===== src/rtl/tx_pcs_pkg.sv =====
// Shared TX PCS constants: 64b/66b sync headers, IDLE/ERROR block images and
// the gearbox sequence width.
package tx_pcs_pkg;

    localparam int unsigned SEQ_W = 6;

    localparam logic [1:0]  HDR_DATA = 2'b10;
    localparam logic [1:0]  HDR_CTRL = 2'b01;
    localparam logic [7:0]  BT_IDLE  = 8'h1E;

    localparam logic [65:0] IDLE_BLK = {56'h0, BT_IDLE, HDR_CTRL};
    localparam logic [65:0] ERR_BLK  = {56'h3C78F1E3C78F1E, BT_IDLE, HDR_CTRL};

    function automatic logic hdr_legal(input logic [1:0] hdr);
        return (hdr == HDR_DATA) || (hdr == HDR_CTRL);
    endfunction

endpackage


===== src/rtl/tx_gearbox_sched_if.sv =====
// Encoder-to-scrambler bus of tx_gearbox_sched: upstream block handshake,
// issued block to the scrambler, sequence and event pulses.
interface tx_gearbox_sched_if;
    import tx_pcs_pkg::*;

    logic [65:0]      up_data_i;
    logic             up_valid_i;
    logic             up_ready_o;
    logic [65:0]      blk_o;
    logic             blk_vld_o;
    logic [SEQ_W-1:0] txseq_o;
    logic             hdr_err_o;
    logic             idle_ins_o;

    modport master (
        output up_data_i, up_valid_i,
        input  up_ready_o, blk_o, blk_vld_o, txseq_o, hdr_err_o, idle_ins_o
    );

    modport slave (
        input  up_data_i, up_valid_i,
        output up_ready_o, blk_o, blk_vld_o, txseq_o, hdr_err_o, idle_ins_o
    );

endinterface


===== src/rtl/tx_seq_cnt.sv =====
// Free-running gearbox sequence counter (0..SEQ_MAX, wraps) with pause-slot
// decode; shared with the RX gearbox slip logic.
module tx_seq_cnt
    import tx_pcs_pkg::*;
#(
    parameter int unsigned SEQ_MAX   = 32,
    parameter int unsigned PAUSE_SEQ = 32
) (
    input  logic             clk_i,
    input  logic             rst_n_i,
    output logic [SEQ_W-1:0] slot_o,
    output logic             pause_o
);

    logic [SEQ_W-1:0] slot_r;

    always_ff @(posedge clk_i or negedge rst_n_i) begin
        if (!rst_n_i) begin
            slot_r <= '0;
        end else if (slot_r == SEQ_W'(SEQ_MAX)) begin
            slot_r <= '0;
        end else begin
            slot_r <= slot_r + 1'b1;
        end
    end

    assign slot_o  = slot_r;
    assign pause_o = (slot_r == SEQ_W'(PAUSE_SEQ));

endmodule


===== src/rtl/tx_gearbox_sched.sv =====
// TX slot scheduler between 64b/66b encoder and scrambler: grants one block per
// non-pause slot, inserts IDLE/ERROR blocks. Optional stats: TX_SCHED_STATS_EN.
module tx_gearbox_sched
    import tx_pcs_pkg::*;
#(
    parameter int unsigned SEQ_MAX   = 32,
    parameter int unsigned PAUSE_SEQ = 32,
    parameter int unsigned START_DLY = 16
) (
    input  logic        clk_i,
    input  logic        rst_n_i,
    input  logic        en_i,
`ifdef TX_SCHED_STATS_EN
    input  logic        stats_clr_i,
    output logic [31:0] idle_cnt_o,
    output logic [15:0] hdr_err_cnt_o,
`endif
    tx_gearbox_sched_if.slave up
);

    localparam int unsigned DLY_W = (START_DLY < 2) ? 1 : $clog2(START_DLY + 1);

    logic [DLY_W-1:0] dly_r;
    logic [SEQ_W-1:0] slot;
    logic             pause;
    logic             go;
    logic             grant;
    logic             hdr_ok;

    logic [65:0]      blk_r;
    logic             vld_r;
    logic [SEQ_W-1:0] txseq_r;
    logic             hdr_err_r;
    logic             idle_ins_r;

    tx_seq_cnt #(
        .SEQ_MAX   (SEQ_MAX),
        .PAUSE_SEQ (PAUSE_SEQ)
    ) u_seq_cnt (
        .clk_i   (clk_i),
        .rst_n_i (rst_n_i),
        .slot_o  (slot),
        .pause_o (pause)
    );

    // Start-up hold-off; the sequence counter keeps running underneath it.
    always_ff @(posedge clk_i or negedge rst_n_i) begin
        if (!rst_n_i) begin
            dly_r <= DLY_W'(START_DLY);
        end else if (dly_r != '0) begin
            dly_r <= dly_r - 1'b1;
        end
    end

    always_comb begin
        go     = (dly_r == '0) && en_i;
        grant  = go && !pause;
        hdr_ok = hdr_legal(up.up_data_i[1:0]);
    end

    always_ff @(posedge clk_i or negedge rst_n_i) begin
        if (!rst_n_i) begin
            blk_r      <= '0;
            vld_r      <= 1'b0;
            txseq_r    <= '0;
            hdr_err_r  <= 1'b0;
            idle_ins_r <= 1'b0;
        end else begin
            txseq_r    <= slot;
            vld_r      <= grant;
            hdr_err_r  <= grant && up.up_valid_i && !hdr_ok;
            idle_ins_r <= grant && !up.up_valid_i;
            if (grant) begin
                if (!up.up_valid_i) begin
                    blk_r <= IDLE_BLK;
                end else if (hdr_ok) begin
                    blk_r <= up.up_data_i;
                end else begin
                    blk_r <= ERR_BLK;
                end
            end
        end
    end

    assign up.up_ready_o = grant;
    assign up.blk_o      = blk_r;
    assign up.blk_vld_o  = vld_r;
    assign up.txseq_o    = txseq_r;
    assign up.hdr_err_o  = hdr_err_r;
    assign up.idle_ins_o = idle_ins_r;

`ifdef TX_SCHED_STATS_EN
    logic [31:0] idle_cnt_r;
    logic [15:0] hdr_err_cnt_r;

    // Counts the registered pulses; clear takes priority over a same-cycle event.
    always_ff @(posedge clk_i or negedge rst_n_i) begin
        if (!rst_n_i) begin
            idle_cnt_r    <= '0;
            hdr_err_cnt_r <= '0;
        end else if (stats_clr_i) begin
            idle_cnt_r    <= '0;
            hdr_err_cnt_r <= '0;
        end else begin
            if (idle_ins_r && (idle_cnt_r != '1)) begin
                idle_cnt_r <= idle_cnt_r + 1'b1;
            end
            if (hdr_err_r && (hdr_err_cnt_r != '1)) begin
                hdr_err_cnt_r <= hdr_err_cnt_r + 1'b1;
            end
        end
    end

    assign idle_cnt_o    = idle_cnt_r;
    assign hdr_err_cnt_o = hdr_err_cnt_r;
`endif

endmodule


===== src/flat_wrapper.sv =====
// flat-port wrapper written by rule: the top's interface ports become plain ports
module tx_gearbox_sched_flat import tx_pcs_pkg::*;
#(
    parameter int unsigned SEQ_MAX   = 32,
    parameter int unsigned PAUSE_SEQ = 32,
    parameter int unsigned START_DLY = 16
)
  (clk_i, rst_n_i, en_i, up_up_data_i, up_up_valid_i, up_up_ready_o, up_blk_o, up_blk_vld_o, up_txseq_o, up_hdr_err_o, up_idle_ins_o);
  tx_gearbox_sched_if up_i ();
  input  logic clk_i;
  input  logic rst_n_i;
  input  logic en_i;
  input wire logic [$bits(up_i.up_data_i)-1:0] up_up_data_i;
  input wire logic [$bits(up_i.up_valid_i)-1:0] up_up_valid_i;
  output wire logic [$bits(up_i.up_ready_o)-1:0] up_up_ready_o;
  output wire logic [$bits(up_i.blk_o)-1:0] up_blk_o;
  output wire logic [$bits(up_i.blk_vld_o)-1:0] up_blk_vld_o;
  output wire logic [$bits(up_i.txseq_o)-1:0] up_txseq_o;
  output wire logic [$bits(up_i.hdr_err_o)-1:0] up_hdr_err_o;
  output wire logic [$bits(up_i.idle_ins_o)-1:0] up_idle_ins_o;
  assign up_i.up_data_i = up_up_data_i;
  assign up_i.up_valid_i = up_up_valid_i;
  assign up_up_ready_o = up_i.up_ready_o;
  assign up_blk_o = up_i.blk_o;
  assign up_blk_vld_o = up_i.blk_vld_o;
  assign up_txseq_o = up_i.txseq_o;
  assign up_hdr_err_o = up_i.hdr_err_o;
  assign up_idle_ins_o = up_i.idle_ins_o;
  tx_gearbox_sched #(.SEQ_MAX(SEQ_MAX), .PAUSE_SEQ(PAUSE_SEQ), .START_DLY(START_DLY)) u_core (.clk_i(clk_i), .rst_n_i(rst_n_i), .en_i(en_i), .up(up_i));
endmodule

===== config.mk =====
export PLATFORM = ihp-sg13g2
export DESIGN_NAME = tx_gearbox_sched_flat
export DESIGN_NICKNAME = d
export VERILOG_FILES = /design/src/rtl/tx_pcs_pkg.sv /design/src/rtl/tx_gearbox_sched_if.sv /design/src/rtl/tx_seq_cnt.sv /design/src/rtl/tx_gearbox_sched.sv /design/src/flat_wrapper.sv
export SDC_FILE = /design/constraint.sdc
export NUM_CORES = 1
export LEC_CHECK = 0
export BUFFER_PORTS_ARGS = -buffer_cell sg13g2_buf_1
export CORE_AREA = 20 20 138 141
export CTS_CLUSTER_DIAMETER = 120
export CTS_CLUSTER_SIZE = 4
export DETAILED_ROUTE_END_ITERATION = 16
export DIE_AREA = 0 0 158 161
export HOLD_SLACK_MARGIN = 0.06
export PLACE_DENSITY = 0.81
export SKIP_CTS_REPAIR_TIMING = 1
export SLEW_MARGIN = 20
export SYNTH_ARGS = -nofsm -noshare
export SYNTH_HDL_FRONTEND = slang
export SYNTH_SLANG_ARGS = --single-unit

===== constraint.sdc =====
create_clock -name clk_i -period 1.3 [get_ports clk_i]
set_input_delay 0 -clock clk_i [delete_from_list [all_inputs] [get_ports clk_i]]
set_output_delay 0 -clock clk_i [all_outputs]
set_load 0.01 [all_outputs]

-- Word level (Yosys, flattened, before mapping)
Index checks and enable logic that the tools add are counted.
W data, S select, Z words.
- flip-flop bits (word level): 86
- bits of input ports: 70
- output and inout bits: 76
- logic and storage cells: 26
- multiplexer cells: 3
- eq/ne operators: 3
- reductions and logical operators: 11
- add/subtract/negate cells: 2
- operator list (operator ; count):
    $mux W66 ; 2
    $add A6 B1 Y6 const B ; 1
    $eq A6 B6 Y1 const B ; 1
    $mux W6 ; 1
    $logic_and A1 B1 Y1 ; 5
    $logic_not A5 Y1 ; 1
    $reduce_bool A5 Y1 ; 1
    $sub A5 B1 Y5 const B ; 1
    $logic_not A1 Y1 ; 3
    $eq A2 B1 Y1 const B ; 1
    $eq A2 B2 Y1 const B ; 1
    $logic_or A1 B1 Y1 ; 1

-- Logic depth before layout (Yosys ltp)
Gate-level depths: netlist of the first run.
- word-level depth: 5
- mapped depth: 7
- mapped depth without buffers: 4

-- Hierarchy
Synthesis of the first run repeated with hierarchy kept, for this count alone.
- cell total of the unflattened synthesis: 310
- area, all modules: 6914.7 µm²
- modules (own cells, without submodules) (module ; instances ; sequential area each (µm²) ; cells an instance ; area an instance (µm²)):
    tx_gearbox_sched ; 1 ; 3919.1 ; 286 ; 6430.2
    tx_seq_cnt ; 1 ; 293.9 ; 24 ; 484.4

-- Worst setup path before layout of the first run
Ideal clock, no wire load.
- path kind: flip-flop to flip-flop
- from: reg u_core.dly_r[0]
- to: reg u_core.blk_r[37] (netlist: u_core.up.blk_o[37])
- period minus slack after synthesis: 1.143 ns
- setup time: 0.122 ns
- data arrival time: 1.021 ns
- slack: 0.157 ns
- buffers on the path: 3
- cell stages (with the launch flop): 8
- data required time: 1.178 ns
- cells stage by stage: dfrbpq_1 -> nor3_2 -> nor2b_2 -> and4_1 -> buf_8 -> buf_16 -> buf_16 -> mux2_1
- word-level cells in the longest chain between the ends: 3
- RTL lines (what ; line ; RTL):
    start, declared ; tx_gearbox_sched.sv:23 ; logic [DLY_W-1:0] dly_r;
    start signal, assigned ; tx_gearbox_sched.sv:49 ; dly_r <= DLY_W'(START_DLY);
    start signal, assigned ; tx_gearbox_sched.sv:51 ; dly_r <= dly_r - 1'b1;
    $logic_not A5 Y1 ; tx_gearbox_sched.sv:56 ; go = (dly_r == '0) && en_i;
    $logic_and A1 B1 Y1 ; tx_gearbox_sched.sv:56 ;
    $logic_and A1 B1 Y1 ; tx_gearbox_sched.sv:57 ; grant = go && !pause;
    net up_up_ready_o ; flat_wrapper.sv:15 ; output wire logic [$bits(up_i.up_ready_o)-1:0] up_up_ready_o;
    end signal, assigned ; tx_gearbox_sched.sv:77 ; blk_r <= up.up_data_i;
    end, declared ; tx_gearbox_sched.sv:30 ; logic [65:0] blk_r;
The timed path passes the listed nets, and every way through them passes these cells.
A chain may end at the register's enable or synchronous reset.

-- Worst setup path after layout of the first run
- from: reg u_core.dly_r[0]
- to: out up_up_ready_o
- word-level cells in the longest chain between the ends: 3
- RTL lines (what ; line):
    $logic_not A5 Y1 ; tx_gearbox_sched.sv:56
    $logic_and A1 B1 Y1 ; tx_gearbox_sched.sv:56
    $logic_and A1 B1 Y1 ; tx_gearbox_sched.sv:57
    end, declared ; flat_wrapper.sv:15
Every way passes these cells.

==> results of run 1 <==
==> state kept, by name (all words and copies together), names as in the netlist <==
signal                   count
u_core.u_seq_cnt.slot_o      6
u_core.up.txseq_o            6
u_core.up.hdr_err_o          1
u_core.up.blk_o             66
u_core.up.blk_vld_o          1
u_core.up.idle_ins_o         1
u_core.dly_r                 5
==> cells by family (layout without fill, tap and decap cells) <==
family | Yosys count | in the layout | share of synthesized area (%)
flops | 86 | 86 | 61.30
compound gates | 37 | 37 | 4.884
xor+xnor | 6 | 6 | 1.267
buf+inv | 52 | 328 | 7.128
simple gates | 53 | 53 | 7.471
mux | 67 | 67 | 17.95
==> worst max-delay path, cell delays in order (launching register included) <==
cell      delay (ns)
dfrbpq_1        0.20
nor3_2          0.11
nor2b_2         0.15
and4_2          0.22
buf_8           0.09
buf_4           0.11
buf_2           0.09
==> metrics by stage <==
| stage | std cells | TNS [ns] |
|---|---|---|
| final | 577 | -0.01068 |
| after global routing | 577 | -0.1008 |
| after CTS | 506 | -0.4357 |
| after detailed placement | 479 | -0.1582 |
| after global placement | 479 | 0 |
| after floorplan | 301 | 0 |
==> path summary, 6_finish.rpt <==
check | startpoint | end | slack, ns | cells after the start
max in group asynchronous | rst_n_i | u_core.up.blk_o[54] | 0.52 | 4
hold reg to reg | u_core.u_seq_cnt.slot_o[5] | u_core.up.txseq_o[5] | 0.22 | 0
setup / recovery | u_core.dly_r[0] | up_up_ready_o | -0.01 | 6
min in group asynchronous | rst_n_i | u_core.up.blk_o[46] | 0.35 | 2
setup reg to reg | u_core.dly_r[0] | u_core.up.blk_o[40] | 0.04 | 6
hold / removal | en_i | u_core.up.blk_o[2] | 0.1 | 4
==> cell usage after synthesis <==
cell and n:
and2_1 30, dfrbpq_1 86, nor2b_1 5, xnor2_1 4, buf_16 2, nor2_1 1, nand2_1 2, nor3_2 1
nor2b_2 1, buf_1 10, and4_1 1, mux2_1 57, inv_1 34, nand4_1 2, nor3_1 1, nor4_2 1
a21oi_1 3, xor2_1 2, buf_8 6, or2_2 1, nand2b_1 4, nand3_1 2, mux2_2 10, and3_1 1
o21ai_1 34
==> area by class of cell <==
| class | count | area (sq um) | area share, % |
|---|---|---|---|
| clock buffers | 17 | 391.9 | 4.054 |
| clock inverters | 10 | 54.43 | 0.5631 |
| inverters | 34 | 185.1 | 1.914 |
| multi-input cells | 163 | 2172 | 22.47 |
| flip-flops and latches | 86 | 4217 | 43.62 |
| repair buffers | 267 | 2647 | 27.38 |
==> power breakdown <==
group,switching (uW),total (uW),internal [uW]
combinational,314,711,397
clock,667,1620,950
sequential,69.3,3840,3770
==> cell usage in the layout, fill, tap and decap left out <==
master and instances:
buf_8 18, nor2b_1 5, nor2_1 1, xnor2_1 4
and2_1 30, nor2b_2 1, inv_1 44, buf_2 5
nor4_2 1, and4_2 1, buf_4 8, nor3_2 1
nor3_1 1, nand2_1 2, dfrbpq_1 84, xor2_1 2
and3_1 1, or2_2 1, buf_1 185, nand2b_1 4
dfrbpq_2 2, a21oi_1 3, o21ai_1 34, nand3_1 2
mux2_1 57, nand4_1 2, mux2_2 10, dlygate4sd3_1 68
==> metal layers <==
layer	wire (microns)	vias to the layer above
Metal5	0	-
Metal4	378	0
Metal3	6574	76
Metal2	9160	1474
Metal1	-	1610
==> results.toml, run 1 <==
[synthesis]
synth_top_cell_by_area = "dfrbpq_1"
avgSynthCellArea_sq_um = 22.83
netlist_area_sq_mm = 0.006873
ys_seq_elements = 86
yosysSeqAreaShare_pct = 61.30
syn_nets = 371
synth_warnings = 1
synthTopCellsByArea = "dfrbpq_1 (61%), mux2_1 (15%), o21ai_1 (4.5%)"
synth_top_cell_area_share_pct = 61.30
synth_cell_types = 25
syn_inst = 301

[cts]
numCtsBuffers = 17
htree_levels = 4
clkSinkCount = 86
cts.path.max_buffers = 2
cts_tree = "done"
clk_pin_slew_ns = 0.03
cts_root_buffer = "buf_4"
insertion_delay_ns = 0.33

[critical_path]
cp.required_ns = 1.30
arrival_ns = 1.31
start_kind = "flip-flop"
endpoint_kind = "primary output"
crit_type = "reg2out"
crit_fanout = 8

[detailed_routing]
wl_microns = 16110
post_drt_via_cell_ratio = 5.477
wire_per_inst_microns = 27.93
num_vias = 3160
antenna_left = 0
drc = 0
first_pass_iters = 4
drt_iter0_markers = 170

[grt]
grt.busiest_layer = "Metal2"
grt_pass1_wl_microns = 20640
use_metal3_pct = 11.36
grt_pass1_vias = 2904
grt_use_metal2_pct = 18.63
use_metal4_pct = 0
track_usage_pct = 7.320
grt_max_degree = 17
grt_overflow = 0
antenna_found_initial = 0

[job]
maxCapViolations = 0

[placed_design]
post_dp_cell_area_sq_mm = 0.008032
place_congestion = 0.5326
portBuffers = 145
post-dp-hpwl_microns = 11370
dp_slack_ns = -0.03421

[die]
core_sq_mm = 0.01378
die_w_microns = 158
num_rows = 31
die-height_microns = 161
nWellTaps = 0
num_io_pins = 146
die_area_sq_mm = 0.02544
start_util_pct = 49.87

[finish]
finalCoreUtilization_pct = 70.15
layout-drive-gt1-share_pct = 8.319
fin_area_sq_mm = 0.009667
fillCellCount = 588
syn_to_final_growth_pct = 40.65
fin_nets = 639
insertedDiodeCount = 0

[sta]
tightestPinTransition_ns = 0.2159
drv_fanout = 1
fin_crit_ns = 1.311
setup_viol = 1
rsz0062_at_grt = "yes"
layout_setup_ws_ns = -0.01068
period_share_pct = 100.8
maxSlewViolCount = 0
finClkSkew_ns = 0.004231
hold_violations = 0
holdWs_ns = 0.09817
timing.slew.headroom_pct = 91.39
clock.fmax_ghz = 0.7630

[pwr]
p_leak_uw = 0.3431
powerDensity_mw_per_mm2 = 638.0
vdd.ir_drop.worst_mv = 11.05
p_total_uw = 6168

[run_status]
status = "finished, violations left"
violations = "fanout limit, setup timing"

[min_path]
min_path_type = "in2reg"
No activity file was read; power rests on OpenSTA's default activity.
==> run 2, diff against run 1 <==
Settings changed: CELL_PAD_IN_SITES_DETAIL_PLACEMENT from default to 1, CELL_PAD_IN_SITES_GLOBAL_PLACEMENT from default to 2, CORE_AREA 20 20 138 141 to 20 20 164 167, DIE_AREA 0 0 158 161 to 0 0 184 187, PLACE_DENSITY 0.81 to default, PLACE_DENSITY_LB_ADDON from default to 0.1.
==> run 2 against run 1 <==
The flow finishes with violations (fanout limit); wire length increased by 3.8%; first-iteration DRC count shrank 51%; clock-buffer cell count unchanged; critical endpoint is now u_core.up.blk_o[16]; clock power rose by 69%; global-route usage decreased by 1.1 points; fmax up 3.5%.
==> results.toml, run 2 (synthesis results as in run 1) <==
[run_status]
status = "finished, violations left"
violations = "fanout limit"

[sta]
fin_crit_ns = 1.267
drv_fanout = 1
tightestPinTransition_ns = 0.2546
maxSlewViolCount = 0
period_share_pct = 97.44
hold_violations = 0
clock.fmax_ghz = 0.7894
rsz0062_at_grt = "yes"
finClkSkew_ns = 0.009217
setup_viol = 0
timing.slew.headroom_pct = 89.84

[die]
num_rows = 38
core_sq_mm = 0.02062
start_util_pct = 33.34
die-height_microns = 187
nWellTaps = 0
die_area_sq_mm = 0.03441
num_io_pins = 146
die_w_microns = 184

[cts]
cts_root_buffer = "buf_8"
cts.path.max_buffers = 2
clkSinkCount = 86
numCtsBuffers = 17
htree_levels = 4
clk_pin_slew_ns = 0.03
insertion_delay_ns = 0.30
cts_tree = "done"

[placed_design]
place_congestion = 0.5366
post_dp_cell_area_sq_mm = 0.008070
portBuffers = 145
place_inst = 481
post-dp-hpwl_microns = 12590

[pwr]
powerDensity_mw_per_mm2 = 719.7
pwr-share-seq_pct = 52.7
p_sw_share_pct = 16.98
p_sw_uw = 1237
intPower_uw = 6046
p_leak_uw = 0.6916
combPwrFrac_pct = 9.8
p_total_uw = 7283
pwr-share-clk_pct = 37.4
vdd.ir_drop.worst_mv = 6.409

[grt]
grt_use_metal2_pct = 16.42
grt_pass1_wl_microns = 23040
grt_overflow = 0
grt_max_degree = 17
grt.busiest_layer = "Metal2"
use_metal4_pct = 0
antenna_found_initial = 0
use_metal3_pct = 9.491
track_usage_pct = 6.255
grt_pass1_vias = 3106

[finish]
syn_to_final_growth_pct = 47.23
stdcell_count = 584
final_cell_mix = "buf_1 (189), dfrbpq_1 (85), dlygate4sd3_1 (69)"
layout-drive-gt1-share_pct = 8.390
fillCellCount = 1329
fin_nets = 646
insertedDiodeCount = 0
largest_register_ffs = 66
layout_commonest_cell = "buf_1"
fin_area_sq_mm = 0.01012
finalCoreUtilization_pct = 49.08

[critical_path]
path_cells = "nor3_2, nor2b_2, and4_2, buf_4, buf_2, mux2_1"
crit_family = "simple AND/OR/NAND/NOR gates"
critPathMaxStageDelay_ns = 0.24
start_kind = "flip-flop"
crit_type = "reg2reg"
slowest_stage = "and4_2"
crit_buf_inv = 2
cp.required_ns = 1.49
endpoint_kind = "flip-flop"
crit_fanout = 8
arrival_ns = 1.45

[detailed_routing]
drc = 0
wl_metal3_microns = 6794
wl_metal2_microns = 9885
first_pass_iters = 4
num_vias = 2929
antenna_left = 0
drt_iter0_markers = 84
post_drt_via_cell_ratio = 5.015
wl_metal4_microns = 40
wire_per_inst_microns = 28.63
wl_microns = 16720

[min_path]
min_path_type = "in2async"

[job]
maxCapViolations = 0
==> run 2: power by group through the flow <==
stage | registers [uW] | logic, uW | clock network [uW]
finish | 3840 | 716 | 2730
global route | 3860 | 786 | 2900
CTS | 3840 | 590 | 2780
detailed placement | 3870 | 587 | 0
global placement | 3870 | 581 | 0
floorplan | 3900 | 280 | 0
==> run 2: metrics by stage <==
stage | hold slack, ns | TNS (ns) | worst slack (ns)
CTS | -0.06552 | -0.3902 | -0.1960
finish | 0.08973 | 0 | 0.03327
detailed placement | 0.2129 | -0.09012 | -0.02271
floorplan | 0.09701 | 0 | 0.1568
global route | 0.1074 | -0.08660 | -0.03506
global placement | 0.2116 | 0 | 0.03772
==> run 2: area by class of cell <==
type,count,area [sq um],share of cell area (%)
repair buffers,274,2743,27.11
flip-flops and latches,86,4215,41.65
clock buffers,17,749.3,7.405
inverters,34,185.1,1.829
clock inverters,10,54.43,0.5379
multi-input cells,163,2172,21.46
==> run 2: per-layer routing <==
| layer | up-vias | part of all wire, % |
|---|---|---|
| Metal2 | 1290 | 59 |
| Metal3 | 16 | 41 |
| Metal1 | 1623 | - |
| Metal4 | 0 | 0.24 |
| Metal5 | - | 0 |
==> run 2: worst paths after layout <==
kind / startpoint / endpoint / slack [ns] / depth (start not counted)
min reg2reg: u_core.u_seq_cnt.slot_o[5] / u_core.up.txseq_o[5] / 0.22 / 0
min: rst_n_i / u_core.up.txseq_o[2] / 0.09 / 1
max in group asynchronous: rst_n_i / u_core.up.blk_o[26] / 0.80 / 3
max: u_core.dly_r[1] / u_core.up.blk_o[16] / 0.03 / 6
max reg2reg: u_core.dly_r[1] / u_core.up.blk_o[16] / 0.03 / 6
min in group clk_i: en_i / u_core.up.blk_o[25] / 0.14 / 4
==> run 3, diff against run 2 <==
Settings changed: GPL_TIMING_DRIVEN from default to 0, SETUP_SLACK_MARGIN from default to 0.5.
Clock period 1.3 ns to 1.25 ns, I/O delays scaled along.
==> run 3 against run 2 <==
The flow finishes with violations (fanout limit, setup timing); cell count rose by 1.9%; clock-buffer cell count is the same; largest cell class unchanged; utilization is 1.9 points higher; critical path type unchanged; largest power group unchanged; combinational power up 14%; critical endpoint is now u_core.up.blk_o[51]; sequential share of layout area shrank 1.4 points; worst hold slack worse by 0.055 ns; final area up 3.9%.
==> results.toml, run 3 (synthesis results as in run 1) <==
[placed_design]
portBuffers = 144
post-dp-hpwl_microns = 13200
place_inst = 477
place_congestion = 0.5321

[finish]
layout-drive-gt1-share_pct = 10.42
layout_commonest_cell = "buf_1"
insertedDiodeCount = 0
stdcell_count = 595
fillCellCount = 1313
syn_to_final_growth_pct = 52.90
fin_nets = 657
largest_register_ffs = 66
final_cell_mix = "buf_1 (195), dfrbpq_1 (79), dlygate4sd3_1 (66)"

[cts]
clk_pin_slew_ns = 0.03
cts.path.max_buffers = 2
htree_levels = 4
insertion_delay_ns = 0.30
numCtsBuffers = 17
clkSinkCount = 86
cts_root_buffer = "buf_8"
cts_tree = "done"

[run_status]
status = "finished, violations left"
violations = "fanout limit, setup timing"

[sta]
rsz0062_at_grt = "yes"
finalSetupTns_ns = -6.709
setup_viol = 65
tightestPinTransition_ns = 0.3050
maxSlewViolCount = 0
drv_fanout = 1
timing.slew.headroom_pct = 87.84
period_share_pct = 113.8
fin_crit_ns = 1.422
hold_violations = 0
finClkSkew_ns = 0.003755
layout_setup_ws_ns = -0.1719
clock.fmax_ghz = 0.7033

[pwr]
pwr-share-seq_pct = 52.2
p_sw_share_pct = 17.02
p_leak_uw = 0.6770
combPwrFrac_pct = 10.7
pwr-share-clk_pct = 37.1
vdd.ir_drop.worst_mv = 10.05
intPower_uw = 6335
p_sw_uw = 1299
powerDensity_mw_per_mm2 = 726.5

[grt]
grt_pass1_wl_microns = 24130
track_usage_pct = 6.619
grt_overflow = 0
antenna_found_initial = 0
grt_pass1_vias = 3183
grt_max_degree = 17

[die]
start_util_pct = 33.34
die_area_sq_mm = 0.03441
nWellTaps = 0
die-height_microns = 187
core_sq_mm = 0.02062
num_io_pins = 146
num_rows = 38
die_w_microns = 184

[critical_path]
endpoint_kind = "flip-flop"
critPathMaxStageDelay_ns = 0.20
path_cells = "nor3_2, nor2b_2, and4_1, buf_8, buf_16, buf_16, buf_1, buf_16, mux2_2"
critical-path-top-cell-by-count = "buf_16"
crit_buf_inv = 5
arrival_ns = 1.60
crit_fanout = 5
crit_family = "simple AND/OR/NAND/NOR gates"
crit_type = "reg2reg"
start_kind = "flip-flop"
slowest_stage = "and4_1"
cp.required_ns = 1.43

[detailed_routing]
num_vias = 3067
wl_metal3_microns = 7554
drc = 0
drt_iter0_markers = 82
wl_metal4_microns = 108
wl_metal2_microns = 10240
antenna_left = 0
first_pass_iters = 4
wire_per_inst_microns = 30.08
post_drt_via_cell_ratio = 5.155
wl_microns = 17900

[job]
maxCapViolations = 0

[min_path]
min_path_type = "in2async"
-- run 3: cell count changes in the layout (fill, tap and decap cells not counted) --
cell and change:
buf_16 +7, buf_1 +6, buf_8 +6, dfrbpq_1 -6
dfrbpq_2 +6, buf_4 -5, dlygate4sd3_1 -3, and4_1 +1
and4_2 -1
-- run 3: path summary, 6_finish.rpt --
check | cells past startpoint | slack, ns | start | end
setup / recovery | 9 | -0.17 | u_core.dly_r[0] | u_core.up.blk_o[51]
hold / removal | 2 | 0.03 | rst_n_i | u_core.up.blk_vld_o
setup reg to reg | 9 | -0.17 | u_core.dly_r[0] | u_core.up.blk_o[51]
hold reg to reg | 0 | 0.23 | u_core.u_seq_cnt.slot_o[5] | u_core.up.txseq_o[5]
max in group asynchronous | 5 | 0.63 | rst_n_i | u_core.up.blk_o[57]
min in group clk_i | 4 | 0.05 | up_up_data_i[1] | u_core.up.blk_o[0]
-- run 3: final cells by class --
class / instances / area (sq um) / area share (%)
flip-flops and latches: 86 / 4226 / 40.21
clock buffers: 17 / 749.3 / 7.131
repair buffers: 267 / 2798 / 26.62
inverters: 34 / 185.1 / 1.761
clock inverters: 10 / 54.43 / 0.5180
plain buffers: 18 / 326.6 / 3.108
multi-input cells: 163 / 2170 / 20.65
-- run 3: per-stage QoR --
step | utilization [%] | setup WS [ns] | power, uW | hold WS (ns) | instance area [sq um]
global placement | 38.42 | -1.199 | 4646 | 0.2150 | 7920
CTS | 43.44 | -0.8064 | 7536 | -0.06187 | 8956
global route | 50.98 | -0.2406 | 7898 | 0.06187 | 10510
floorplan | - | 0.1161 | 4345 | 0.09701 | 6875
detailed placement | 39.54 | -0.6729 | 4667 | 0.2170 | 8152
finish | 50.98 | -0.1719 | 7635 | 0.03489 | 10510
-- run 3: layer usage --
metal / vias up / part of all wire, % / track usage, %
Metal5: - / 0 / 0
Metal4: 0 / 0.60 / 0.09414
Metal3: 17 / 42 / 10.34
Metal2: 1403 / 57 / 16.89
Metal1: 1647 / - / -
-- run 3: power by group through the flow --
stage	sequential (uW)	clock [uW]	combinational, uW
floorplan	4050	0	291
global placement	4030	0	612
detailed placement	4020	0	651
CTS	3990	2890	653
global route	4000	3000	897
finish	3990	2830	817
